[src/rtl/uart_txd.sv]
// uart_txd: UART transmitter. Pops bytes from a first-word-fall-through TX
// FIFO and sends each one on o_txd as a frame: a start bit, 8 data bits
// (LSB first), an optional parity bit, then 1 or 2 stop bits.
// The line idles high. The frame format and the bit period are latched when
// the byte is popped, so later configuration changes do not affect that frame.
// Optional line-break support is enabled by defining UART_TXD_BREAK_EN.
//
// FIFO handshake (valid/ready):
//   - i_fifo_notempty is "valid" for i_fifo_data.
//   - o_fifo_rd is the pop strobe. It is high for exactly one clock.
//   - The FIFO advances on the clock edge that ends that o_fifo_rd cycle.
//   - The byte is captured at the edge that raises o_fifo_rd, so data is
//     never taken from the next FIFO head.
//
// The current FSM state is visible on o_dbg_state.
module uart_txd #(
  parameter int DATA_W = 8
) (
  input  logic              i_uart_clk,
  input  logic              i_rst_n,
  input  logic              i_enable,
  input  logic              i_fifo_notempty,
  input  logic [DATA_W-1:0] i_fifo_data,
  output logic              o_fifo_rd,
  input  logic [1:0]        i_cfg_txd_parity,
  input  logic [1:0]        i_cfg_txd_sample,
  input  logic              i_cfg_txd_stop,
  output logic              o_txd,
  output logic              o_busy,
`ifdef UART_TXD_BREAK_EN
  input  logic              i_break,
`endif
  output logic [2:0]        o_dbg_state
);

  localparam int IDX_W = $clog2(DATA_W);
  localparam logic [IDX_W-1:0] IDX_LAST = IDX_W'(DATA_W - 1);

  typedef enum logic [2:0] {
    ST_IDLE   = 3'd0,
    ST_START  = 3'd1,
    ST_DATA   = 3'd2,
    ST_PARITY = 3'd3,
    ST_STOP   = 3'd4
  } state_e;

  state_e              state_q;
  logic [5:0]          cnt_q;
  logic [IDX_W-1:0]    idx_q;
  logic [DATA_W-1:0]   data_q;
  logic                par_en_q;
  logic                par_odd_q;
  logic [5:0]          dm1_q;
  logic                stop2_q;
  logic                txd_q;
  logic                busy_q;
  logic                rd_q;

  logic [5:0]          cfg_dm1_d;
  logic                start_frame_d;
  logic                wrap_d;
  logic                par_bit_d;
  logic                hold_d;
  logic                idle_line_d;

  // Decode the live bit-period field into D-1 (the baud counter's wrap value).
  always_comb begin
    cfg_dm1_d = 6'd63;
    case (i_cfg_txd_sample)
      2'b00:   cfg_dm1_d = 6'd7;
      2'b01:   cfg_dm1_d = 6'd15;
      2'b10:   cfg_dm1_d = 6'd31;
      default: cfg_dm1_d = 6'd63;
    endcase
  end

`ifdef UART_TXD_BREAK_EN
  // Mark-after-break down-counter. It counts the high time owed before the
  // next pop is allowed.
  logic [7:0] mab_q;

  // Reload with 2*D while break is held in IDLE, then count the mark time down.
  always_ff @(posedge i_uart_clk or negedge i_rst_n) begin
    if (!i_rst_n) begin
      mab_q <= 8'd0;
    end else if (state_q == ST_IDLE) begin
      if (i_break) begin
        mab_q <= {1'b0, cfg_dm1_d, 1'b0} + 8'd2;
      end else if (mab_q != 8'd0) begin
        mab_q <= mab_q - 8'd1;
      end
    end
  end

  assign hold_d      = i_break || (mab_q != 8'd0);
  assign idle_line_d = ~i_break;
`else
  assign hold_d      = 1'b0;
  assign idle_line_d = 1'b1;
`endif

  assign start_frame_d = (state_q == ST_IDLE) && i_enable && i_fifo_notempty && !hold_d;
  assign wrap_d        = (cnt_q == dm1_q);
  assign par_bit_d     = (^data_q) ^ par_odd_q;

  // Frame FSM. o_txd and o_busy are registered from the current state, so
  // the line lags the state by one clock; the start bit then begins on the
  // edge after the pop cycle.
  always_ff @(posedge i_uart_clk or negedge i_rst_n) begin
    if (!i_rst_n) begin
      state_q   <= ST_IDLE;
      cnt_q     <= '0;
      idx_q     <= '0;
      data_q    <= '0;
      par_en_q  <= 1'b0;
      par_odd_q <= 1'b0;
      dm1_q     <= '0;
      stop2_q   <= 1'b0;
      txd_q     <= 1'b1;
      busy_q    <= 1'b0;
      rd_q      <= 1'b0;
    end else begin
      rd_q  <= 1'b0;
      cnt_q <= cnt_q + 6'd1;
      case (state_q)
        ST_IDLE: begin
          txd_q  <= idle_line_d;
          busy_q <= start_frame_d;
          cnt_q  <= '0;
          idx_q  <= '0;
          if (start_frame_d) begin
            rd_q      <= 1'b1;
            data_q    <= i_fifo_data;
            par_en_q  <= ^i_cfg_txd_parity;
            par_odd_q <= (i_cfg_txd_parity == 2'b01);
            dm1_q     <= cfg_dm1_d;
            stop2_q   <= i_cfg_txd_stop;
            state_q   <= ST_START;
          end
        end
        ST_START: begin
          txd_q  <= 1'b0;
          busy_q <= 1'b1;
          if (wrap_d) begin
            cnt_q   <= '0;
            idx_q   <= '0;
            state_q <= ST_DATA;
          end
        end
        ST_DATA: begin
          txd_q  <= data_q[idx_q];
          busy_q <= 1'b1;
          if (wrap_d) begin
            cnt_q <= '0;
            if (idx_q == IDX_LAST) begin
              idx_q   <= '0;
              state_q <= par_en_q ? ST_PARITY : ST_STOP;
            end else begin
              idx_q <= idx_q + 1'b1;
            end
          end
        end
        ST_PARITY: begin
          txd_q  <= par_bit_d;
          busy_q <= 1'b1;
          if (wrap_d) begin
            cnt_q   <= '0;
            idx_q   <= '0;
            state_q <= ST_STOP;
          end
        end
        ST_STOP: begin
          txd_q  <= 1'b1;
          busy_q <= 1'b1;
          if (wrap_d) begin
            cnt_q <= '0;
            // idx_q counts the stop bits already sent when two are configured.
            if (stop2_q && (idx_q == '0)) begin
              idx_q <= 1'b1;
            end else begin
              idx_q   <= '0;
              state_q <= ST_IDLE;
            end
          end
        end
        default: begin
          txd_q   <= 1'b1;
          busy_q  <= 1'b0;
          state_q <= ST_IDLE;
        end
      endcase
    end
  end

  assign o_fifo_rd   = rd_q;
  assign o_txd       = txd_q;
  assign o_busy      = busy_q;
  assign o_dbg_state = state_q;

endmodule

[config.mk]
export PLATFORM = asap7
export DESIGN_NAME = uart_txd
export DESIGN_NICKNAME = d
export VERILOG_FILES = /design/src/rtl/uart_txd.sv
export SDC_FILE = /design/constraint.sdc
export NUM_CORES = 1
export LEC_CHECK = 0
export ABC_AREA = 1
export BUFFER_PORTS_ARGS = -buffer_cell BUFx3_ASAP7_75t_R
export CORE_MARGIN = 0.75
export CORE_UTILIZATION = 50
export CORNER = BC
export DETAILED_ROUTE_END_ITERATION = 8
export PLACE_DENSITY = 0.71
export SYNTH_ARGS = -nofsm -noshare
export SYNTH_HDL_FRONTEND = slang
export SYNTH_SLANG_ARGS = --single-unit
[constraint.sdc]
# times in ps, capacitances in fF
create_clock -name i_uart_clk -period 530 [get_ports i_uart_clk]
set_clock_uncertainty 20 [all_clocks]
set_input_delay 53 -clock i_uart_clk [delete_from_list [all_inputs] [get_ports i_uart_clk]]
set_output_delay 53 -clock i_uart_clk [all_outputs]
set_load 1 [all_outputs]
# --- After elaboration in Yosys (flattened, before gate mapping) ---
# Index checks and enable logic that the tools add are counted.
totals:
  register_bits: 32
  out_inout_bits: 6
  in_bits: 17
classes:
  magnitude_cmp: 1
  reduce_logical: 14
  bitwise_logic: 1
  eq_ne: 17
  add_sub_neg: 2
  mux: 24
ops:
  columns: ["op", "count"]
  rows:
  - ["3-bit two-way mux", 12]
  - ["6-bit case mux with 3 select lines", 1]
  - ["3-bit case mux with 5 select lines", 1]
  - ["2-bit inequality test (second input constant)", 6]
  - ["3-bit case mux with 4 select lines", 1]
  - ["6-bit case mux with 2 select lines", 1]
  - ["8-bit parity", 1]
  - ["7-bit AND reduction", 1]
  - ["6-bit by 1-bit adder with 6-bit output (second input constant)", 1]
  - ["3-bit by 2-bit equality test with 1-bit output (second input constant)", 2]
  - ["3-bit equality test (second input constant)", 2]
  - ["6-bit equality test", 1]
  - ["3-bit zero test", 2]
  - ["6-bit two-way mux", 1]
  - ["2-bit by 1-bit equality test with 1-bit output (second input constant)", 2]
  - ["3-bit by 4-bit less-than comparator with 1-bit output (second input constant)", 1]
  - ["1-bit two-way mux", 4]
  - ["2-bit by 1-bit inequality test with 1-bit output (second input constant)", 2]
  - ["4-bit AND reduction", 1]
  - ["4-bit nonzero test", 1]
  - ["4-bit OR reduction", 1]
  - ["3-bit by 1-bit adder with 3-bit output (second input constant)", 1]
  - ["1-bit binary-select mux with 3-bit select", 1]
  - ["3-bit by 1-bit equality test with 1-bit output (second input constant)", 1]
  - ["9 further kinds", 11]

# --- Depth between registers and ports, before layout ---
# Gate-level depths: netlist of the first run.
logic_depth:
  ltp_word: 5
  depth_mapped: 9
  ltp_nobuf: 8

# --- Worst setup path after synthesis of the first run ---
# Ideal clock, no wire load.
synth_path:
  path_kind: "reg-to-reg"
  from: "register cnt_q[0]"
  to: "register cnt_q[2]"
  arrival_time_ps: 171.7
  required_ps: 495.2
  path_stages_with_launch: 9
  path_buffers: 1
  setup_slack_ps: 323.5
  synth_period_minus_slack_ps: 206.5
  cell_sequence: "DFFASRHQNx1 NOR2x2 NAND2x2 NAND2x2 NAND3x2 NAND2x2 NAND2x2 BUFx6f AND3x2"
synth_between:
  elab_chain_cells: 3
synth_lines:
  columns: ["item", "line", "source"]
  rows:
  - ["start: declaration", "48", "logic [5:0] cnt_q;"]
  - ["start signal: assignment", "124", "cnt_q <= cnt_q + 6'd1;"]
  - ["6-bit by 1-bit adder with 6-bit output / 6-bit equality test (equally long branches)", "124, 103", null]
  - ["6-bit two-way mux", null, null]
  - ["6-bit case mux with 2 select lines *", "125", "case (state_q)"]
# Mark *: on every way between the ends. The rest lies on a longest branch, timed or not.
# A chain may end at the register's enable or synchronous reset.

# --- Final worst setup path of the first run ---
# Ends and elaborated chain as after synthesis.

==> run_results.csv, run 1 <==
group,metric,value,unit
logic_synthesis,async_flop_share,1.000,
global_routing,grt_pass1_vias,1597,
logic_synthesis,synth_seq_cells,30,
logic_synthesis,synth_top_cell_by_area,"DFFASRHQNx1",
detailed_routing,dr_wl_m4,36,um
logic_synthesis,synthesis.area,26.42,sq um
global_routing,grt_pass1_wl,676,um
clock_network,htree_num_levels,2,
clock_network,cts_tree,"built",
setup_path,cp_data_required_time,536,ps
logic_synthesis,synth_warnings,1,
detailed_routing,m3_length,196,um
flow_run,drv_cap,0,
logic_synthesis,synth_most_common_cell,"DFFASRHQNx1",
clock_network,clk_latency,36,ps
final_layout,fin_nets,254,
sta,drv_slew,0,
global_routing,grt_max_degree,31,
logic_synthesis,synth-seq-area-share,0.4305,
place,dpl-instance-area,30.82,sq um
die,die_y,8.768,um
place,dpl.hpwl,317.8,um
logic_synthesis,synth_common_cells,"30 x DFFASRHQNx1, 25 x INVx1, 21 x AO21x1",
setup_path,end_kind,"register",
setup_path,critical_path_class,"reg2reg",
clock_network,cts_sinks,30,
logic_synthesis,synth_top_area_share,0.4305,
sta,tns,0,ps
final_layout,areaGrowthSynthToFinish,18.71,%
final_layout,diodes,0,
sta,fmax,4649,MHz
min_path,min_path_type,"in2async",
pwr,power.total,0.5107,mW
clock_network,cts_buffer_depth,2,
clock_network,clk_pin_slew,21,ps
sta,period_share,0.4059,
sta,hold_viol_final,0,
final_layout,layout-drive-gt1-share,0.3051,
pwr,p_leak,15.69,nW
clock_network,cts_root_buf,"BUFx2",
setup_path,start_kind,"register",
detailed_routing,final_antenna_net_count,0,
detailed_routing,vias,1647,
pwr,vdd_drop_max,3.426,mV
setup_path,path_max_fanout,12,
clock_network,cts_setup_buffers,0,
place,gp_congestion,0.5890,
sta,setup_viol,0,
die,start_util,0.5201,
logic_synthesis,yosysUniqueCellTypes,29,
setup_path,crit_arrival,221,ps
detailed_routing,wire_per_inst,1.406,um
global_routing,track_usage,0.07038,
sta,rsz0062_at_grt,"false",
die,rows,26,
final_layout,multiInputGateArea,13.34,sq um
detailed_routing,drt-initial-drc-count,29,
detailed_routing,drt-m2-wl,161,um
logic_synthesis,synthCells,182,
logic_synthesis,synth-main-ff-cell,"DFFASRHQNx1",
logic_synthesis,synthTopCellsByArea,"DFFASRHQNx1 43%, XOR2x2 7.3%, AO21x1 7.0%",
clock_network,numCtsBuffers,5,
pwr,power.density,16280,nW/um^2
final_layout,num-fill-cells,292,
sta,min_period,215.1,ps
detailed_routing,routed_wl,405,um
global_routing,gr-total-overflow,0,
die,die_x,8.768,um
clock_network,ctsResizeCount,0,
place,port_buffers,22,
sta,slew_headroom,0.7817,
detailed_routing,drc,0,
sta,worst_pin_slew,69.86,ps
detailed_routing,routed_via_density,5.719,
die,core,50.80,sq um
outcome,outcome,"finished clean",
detailed_routing,dr.pass1.iters,4,
final_layout,register_area,11.37,sq um
die,io_pins,23,
final_layout,fin_area,31.36,sq um
clock_network,cts_hold_buffers,0,
die,die-area,76.88,sq um
logic_synthesis,postSynthAreaPerCell,0.1452,sq um
==> sequential cells by signal, indices dropped and copies added, names as in the netlist <==
| name | flops |
|---|---|
| data_q | 8 |
| cnt_q | 6 |
| dm1_q | 4 |
| idx_q | 3 |
| o_dbg_state | 3 |
| o_busy | 1 |
| o_fifo_rd | 1 |
| o_txd | 1 |
| par_en_q | 1 |
| par_odd_q | 1 |
| stop2_q | 1 |
==> routing by layer <==
layer  GRT usage  part of all wire
M2        0.1572              0.40
M3        0.1406              0.48
M4       0.02415             0.089
M5       0.02142             0.027
M6             0                 0
M7             0                 0
==> report_power, final <==
group	switching, mW	internal [mW]	total (mW)
registers	0.0389	0.125	0.163
clock network	0.0270	0.0212	0.0482
logic	0.141	0.158	0.299
total	0.207	0.303	0.511
==> final cells by class <==
class                   count  share of cell area
repair buffers             22             0.06137
tie cells                  30             0.04184
inverters                  29             0.04324
multi-input cells         119              0.4254
flip-flops and latches     30              0.3626
clock buffers               6             0.01720
well taps                  52             0.04835
==> kinds of logic after synthesis <==
group / synth area share
AND/OR/NAND/NOR: 0.2638
XOR/XNOR: 0.07892
AO/OA/AOI/OAI: 0.1623
buffers and inverters: 0.06291
flip-flops: 0.4305
other: 0.001656
==> critical path, stage by stage (launching register included) <==
cell and delay [ps]:
DFFASRHQNx1 61, NOR2x2 18, NAND2x2 15, NAND2x2 10, NAND3x2 17, NAND2x2 9
NAND2x2 23, AND3x2 28
==> stage by stage <==
step                      std cells  setup WS (ps)    util  hold slack (ps)
final                           288          314.9  0.6174            3.572
after CTS                       288          314.4  0.6174            2.950
after global routing            288          309.0  0.6174            1.870
after global placement          282          319.3  0.6068            24.37
after detailed placement        282          316.9  0.6068            24.58
after floorplan                 211          323.5       -            7.208
==> worst paths after layout <==
kind,cells after the start,to,slack (ps),from
max reg2reg,7,cnt_q[2],315,cnt_q[0]
min reg2reg,1,dm1_q[2],24,dm1_q[2]
max,7,cnt_q[2],315,cnt_q[0]
max in group asynchronous,1,o_txd,450,i_rst_n
min,1,dm1_q[3],4,i_rst_n
min in group i_uart_clk,2,data_q[5],7,i_fifo_data[5]
==> layout by cell type, fill, tap and decap left out, types with 2 or more instances in the layout <==
cell type	n
DFFASRHQNx1	30
TIEHIx1	30
INVx1	25
BUFx3	22
AO21x1	21
NAND2x1	16
NOR2x1	15
XOR2x2	12
OAI21x1	9
AND2x2	8
AND3x1	6
NAND2x2	5
OA21x2	5
BUFx2	5
NAND3x1	4
AOI21x1	4
AND3x4	3
NOR2x2	3
INVx3	2
INVx2	2
Power figures use the tool's default switching activity.
==> run 2, diff against run 1 <==
==> constraint.sdc (replaced) <==
# times in ps, capacitances in fF
create_clock -name i_uart_clk -period 200 [get_ports i_uart_clk]
set_clock_uncertainty 20 [all_clocks]
set_input_delay 20 -clock i_uart_clk [delete_from_list [all_inputs] [get_ports i_uart_clk]]
set_output_delay 20 -clock i_uart_clk [all_outputs]
set_load 1 [all_outputs]
==> run 2 against run 1 <==
Against the previous run:
- total power rose to 3.0 times the previous value
- sequential cell count unchanged
- routed wire length up 19%
- final cell count up 21%
- clock power grew to 3.7 times the previous value
- fmax rose by 10%
- die area is the same
- critical path type unchanged
- largest power group unchanged
==> run_results.csv, run 2 (same netlist as run 1, synthesis figures left out) <==
group,metric,value,unit
outcome,outcome,"finished clean",
detailed_routing,dr.pass1.iters,4,
pwr,pwr-share-seq,0.275,
clock_network,cts_root_buf,"BUFx2",
final_layout,num-fill-cells,257,
setup_path,critical_path_class,"reg2reg",
die,start_util,0.5201,
final_layout,areaGrowthSynthToFinish,37.53,%
flow_run,drv_cap,0,
setup_path,worstReg2RegStart,"cnt_q[0]",
final_layout,register_area,11.37,sq um
min_path,holdCritStartpoint,"i_enable",
setup_path,crit_arrival,198,ps
final_layout,top_register,"data_q",
detailed_routing,drt-m2-wl,179,um
setup_path,start_kind,"register",
final_layout,layout_common_cells,"45 x BUFx2, 41 x BUFx3, 30 x DFFASRHQNx1, 30 x TIEHIx1, 25 x INVx1",
min_path,whs_path_depth,5,
sta,setup_ws,5.129,ps
die,core,50.80,sq um
detailed_routing,m3_length,250,um
min_path,min_path_type,"in2reg",
sta,slew_headroom,0.6817,
final_layout,reg_top3,"data_q: 8 flops, cnt_q: 6 flops, dm1_q: 4 flops",
clock_network,htree_num_levels,2,
setup_path,path_max_fanout,6,
detailed_routing,final_antenna_net_count,0,
die,die_x,8.768,um
sta,whs,2.666,ps
pwr,intPower,0.9243,mW
pwr,p_comb_frac,0.609,
sta,rsz0062_at_grt,"true",
place,dpl.hpwl,341.7,um
setup_path,r2r_cells,8,
die,rows,26,
clock_network,clk_pin_slew,23,ps
global_routing,grt_max_degree,31,
final_layout,layout-drive-gt1-share,0.4478,
sta,period_share,0.9744,
detailed_routing,routed_wl,481,um
pwr,p_clk_frac,0.116,
final_layout,largest_reg_flops,8,
global_routing,gr-total-overflow,0,
die,io_pins,23,
min_path,min_to,"o_busy",
pwr,power.density,41600,nW/um^2
pwr,vdd_drop_max,8.769,mV
final_layout,diodes,0,
die,die-area,76.88,sq um
sta,min_period,194.9,ps
clock_network,cts_sinks,30,
final_layout,multiInputGateArea,13.49,sq um
sta,drv_slew,0,
sta,worst_pin_slew,101.8,ps
detailed_routing,routed_via_density,5.559,
detailed_routing,wire_per_inst,1.378,um
place,post-place-ws,2.698,ps
pwr,p_leak,19.91,nW
final_layout,fin_nets,313,
detailed_routing,drt-initial-drc-count,18,
sta,fmax,5132,MHz
sta,hold_viol_final,0,
setup_path,end_kind,"register",
final_layout,final_common_cell,"BUFx2",
sta,setup_viol,0,
die,die_y,8.768,um
detailed_routing,vias,1940,
global_routing,grt_pass1_wl,805,um
place,port_buffers,22,
pwr,switchingPower,0.5873,mW
pwr,power.total,1.512,mW
clock_network,cts_buffer_depth,2,
pwr,p_sw_frac,0.3885,
setup_path,r2r_slack,5,ps
clock_network,cts_tree,"built",
detailed_routing,dr_wl_m4,40,um
global_routing,track_usage,0.08427,
clock_network,numCtsBuffers,5,
setup_path,r2r-end,"idx_q[0]",
detailed_routing,drc,0,
place,gp_congestion,0.5755,
clock_network,clk_latency,37,ps
global_routing,grt_pass1_vias,1868,
setup_path,cp_data_required_time,203,ps
run 2: worst max-delay path: stages, from the launching register on:
cell and delay (ps):
DFFASRHQNx1 57, NOR2x2 15, NAND2x2 10, NAND2x2 12, NAND3x2 10, NAND2x2 14, NAND2x2 14, BUFx3 18
OAI21x1 9
run 2: worst max path at each step:
stage | to | slack, ps | start | cells after the start
2_1_floorplan | cnt_q[2] | -4 | cnt_q[0] | 8
3_3_place_gp | cnt_q[2] | 6 | cnt_q[1] | 7
3_5_place_dp | cnt_q[2] | 3 | cnt_q[1] | 7
4_1_cts | cnt_q[2] | 1 | cnt_q[1] | 7
5_1_grt | idx_q[0] | -0.8 | cnt_q[0] | 8
6_report | idx_q[0] | 5 | cnt_q[0] | 8
run 2: cell type report:
| cell class | instances | share of cell area |
|---|---|---|
| Multi-Input combinational cell | 120 | 0.3712 |
| Timing Repair Buffer | 80 | 0.1770 |
| Inverter | 29 | 0.03772 |
| Tap cell | 52 | 0.04173 |
| Clock buffer | 8 | 0.02327 |
| Tie cell | 30 | 0.03612 |
| Sequential cell | 30 | 0.3130 |
run 2: power groups by stage:
stage / clock [mW] / combinational [mW] / sequential (mW)
3_5_place_dp: 0 / 0.877 / 0.423
3_3_place_gp: 0 / 0.873 / 0.421
4_1_cts: 0.177 / 0.899 / 0.417
2_1_floorplan: 0 / 0.731 / 0.423
5_1_grt: 0.182 / 0.963 / 0.423
6_report: 0.176 / 0.920 / 0.416
run 2: layer usage:
layer,part of all wire,global-route usage
M2,0.37,0.1764
M4,0.083,0.02899
M3,0.52,0.1807
M5,0.023,0.02198
M6,0,0
M7,0,0
run 2: through the flow:
| step | instance area, sq um | instances | setup TNS [ps] | utilization |
|---|---|---|---|---|
| floorplan | 27.69 | 211 | -7.742 | - |
| global placement | 32.31 | 299 | 0 | 0.6361 |
| detailed placement | 32.31 | 299 | 0 | 0.6361 |
| CTS | 36.00 | 346 | 0 | 0.7087 |
| global route | 36.33 | 349 | -1.348 | 0.7153 |
| finish | 36.33 | 349 | 0 | 0.7153 |
run 2: what timing repair did:
item                                   CTS  global route
setup endpoints to repair                0            10
gates resized for setup                  0             2
endpoints found under the hold margin   45             0
hold buffers                            39             0
setup buffers                            0             2
==> run 3, diff against run 2 <==
--- a/config.mk
+++ b/config.mk
@@ -8,10 +8,10 @@
 export ABC_AREA = 1
 export BUFFER_PORTS_ARGS = -buffer_cell BUFx3_ASAP7_75t_R
 export CORE_MARGIN = 0.75
-export CORE_UTILIZATION = 50
+export CORE_UTILIZATION = 31
 export CORNER = BC
 export DETAILED_ROUTE_END_ITERATION = 8
-export PLACE_DENSITY = 0.71
+export SLEW_MARGIN = 20
 export SYNTH_ARGS = -nofsm -noshare
 export SYNTH_HDL_FRONTEND = slang
 export SYNTH_SLANG_ARGS = --single-unit
==> constraint.sdc (replaced) <==
# times in ps, capacitances in fF
create_clock -name i_uart_clk -period 230 [get_ports i_uart_clk]
set_clock_uncertainty 20 [all_clocks]
set_input_delay 23 -clock i_uart_clk [delete_from_list [all_inputs] [get_ports i_uart_clk]]
set_output_delay 23 -clock i_uart_clk [all_outputs]
set_load 1 [all_outputs]
==> run 3 against run 2 <==
Against the previous run:
- the run now ends with negative hold slack unresolved
- final area is 3.5% lower
- routed wire length shrank 5.8%
- largest cell class unchanged
- total power decreased by 18%
- global-route usage shrank 3.0 points
- critical endpoint is now cnt_q[2]
- critical path type unchanged
- highest routed layer unchanged
- critical path depth shrank 1
==> run_results.csv, run 3 (same netlist as run 1, synthesis figures left out) <==
group,metric,value,unit
setup_path,cp_slowest_cell,"DFFASRHQNx1",
setup_path,cp_top_family,"simple AND/OR/NAND/NOR gates",
sta,whs,-0.2162,ps
sta,tns,0,ps
sta,rsz0062_at_grt,"false",
global_routing,track_usage,0.05446,
detailed_routing,final_antenna_net_count,0,
detailed_routing,dr.pass1.iters,2,
pwr,power.total,1.245,mW
final_layout,reg_top3,"data_q: 8 flops, cnt_q: 6 flops, dm1_q: 4 flops",
final_layout,largest_reg_flops,8,
detailed_routing,drt-initial-drc-count,27,
detailed_routing,wire_per_inst,1.305,um
clock_network,htree_num_levels,2,
sta,worst_pin_slew,99.39,ps
setup_path,critical_path_buf_inv_count,0,
die,core,81.79,sq um
final_layout,top_register,"data_q",
global_routing,grt_max_degree,31,
final_layout,areaGrowthSynthToFinish,32.78,%
die,die_x,10.73,um
sta,fmax,4615,MHz
sta,setup_ws,13.30,ps
sta,period_share,0.9422,
final_layout,layout_common_cells,"46 x BUFx2, 30 x DFFASRHQNx1, 30 x TIEHIx1",
clock_network,cts_buffer_depth,2,
clock_network,numCtsBuffers,5,
flow_run,drv_cap,0,
setup_path,cp_data_required_time,237,ps
min_path,min_path_type,"in2async",
detailed_routing,drc,0,
clock_network,cts_root_buf,"BUFx2",
clock_network,ctsResizeCount,0,
setup_path,critical_path_class,"reg2reg",
detailed_routing,routed_wl,453,um
final_layout,layout-drive-gt1-share,0.4164,
global_routing,grt_pass1_vias,1831,
die,die_y,10.73,um
final_layout,final_core_util,0.4289,
final_layout,diodes,0,
place,port_buffers,22,
detailed_routing,vias,1861,
pwr,vdd_drop_max,6.679,mV
global_routing,m4_usage,0.01471,
die,io_pins,23,
global_routing,top_usage_layer,"M2",
final_layout,fin_nets,297,
global_routing,grt_pass1_wl,787,um
clock_network,cts_sinks,30,
setup_path,start_kind,"register",
detailed_routing,routed_via_density,5.363,
sta,setup_viol,0,
die,start_util,0.3230,
global_routing,gr-total-overflow,0,
place,dpl.hpwl,326.4,um
die,die-area,115.2,sq um
outcome,outcome,"complete, but fails checks",
clock_network,clk_latency,38,ps
sta,hold_viol_final,1,
place,gp_congestion,0.5358,
sta,min_period,216.7,ps
setup_path,crit_arrival,223,ps
die,rows,33,
sta,drv_slew,0,
pwr,power.density,35490,nW/um^2
global_routing,m2_usage,0.1263,
setup_path,end_kind,"register",
setup_path,critPathMaxStageDelay,61,ps
sta,slew_headroom,0.6894,
clock_network,clk_pin_slew,22,ps
final_layout,final_common_cell,"BUFx2",
setup_path,path_max_fanout,12,
setup_path,path_cells,"NOR2x2, NAND2x2, NAND2x2, NAND3x2, NAND2x2, NAND2x2, AND3x2",
pwr,p_leak,17.83,nW
clock_network,cts_tree,"built",
global_routing,gr-usage-m3,0.1060,
setup_path,cpMostUsedCell,"NAND2x2",
outcome,violations,"negative hold slack",
final_layout,num-fill-cells,429,
place,post-place-ws,16.18,ps
## run 3: changes by cell type in the layout (fill, tap and decap cells not counted)
cell | previous run | this run
BUFx3 | 41 | 24
INVx2 | 1 | 2
INVx3 | 3 | 4
BUFx12 | 1 | 0
NAND2x2 | 6 | 5
BUFx2 | 45 | 46
## run 3: power by group
part	internal, mW	leakage [nW]	switching [mW]
registers	0.287	3.36	0.0862
clock network	0.0534	0.468	0.0748
logic	0.402	14.0	0.342
total	0.742	17.8	0.503
## run 3: worst paths after layout
path	startpoint	end	slack, ps	cells after the start
setup reg to reg	cnt_q[0]	cnt_q[2]	13	7
max in group asynchronous	i_rst_n	o_txd	144	3
hold reg to reg	dm1_q[2]	dm1_q[2]	24	1
min in group i_uart_clk	i_cfg_txd_sample[0]	dm1_q[3]	2	4
hold / removal	i_rst_n	dm1_q[5]	-0.2	3
setup / recovery	cnt_q[0]	cnt_q[2]	13	7
## run 3: metal layers
layer / wire length, um / vias up
M7: 0 / -
M6: 0 / 0
M5: 15 / 0
M4: 28 / 16
M3: 213 / 70
M2: 195 / 1033
M1: - / 742
## run 3: timing repair
item	4_1_cts	5_1_grt
endpoints found under the hold margin	45	2
hold buffers	39	2
setup buffers	0	0
## run 3: layout make-up
cell class,instances,area [sq um],area share
multi-input cells,119,13.34,0.3803
flip-flops and latches,30,11.37,0.3242
repair buffers,65,5.088,0.1451
well taps,66,1.925,0.05486
inverters,29,1.356,0.03865
tie cells,30,1.312,0.03741
clock buffers,6,0.5395,0.01538
clock inverters,2,0.1458,0.004156
## run 3: worst register-to-register path, delay by kind of cell (launching register included)
family	cells	stage delay, ps
AND/OR/NAND/NOR	7	125
flip-flops	1	61
## run 3: through the flow
step / instances / area, sq um
4_1_cts: 345 / 34.93
2_1_floorplan: 211 / 27.69
3_5_place_dp: 298 / 31.41
5_1_grt: 347 / 35.08
6_report: 347 / 35.08
3_3_place_gp: 298 / 31.41
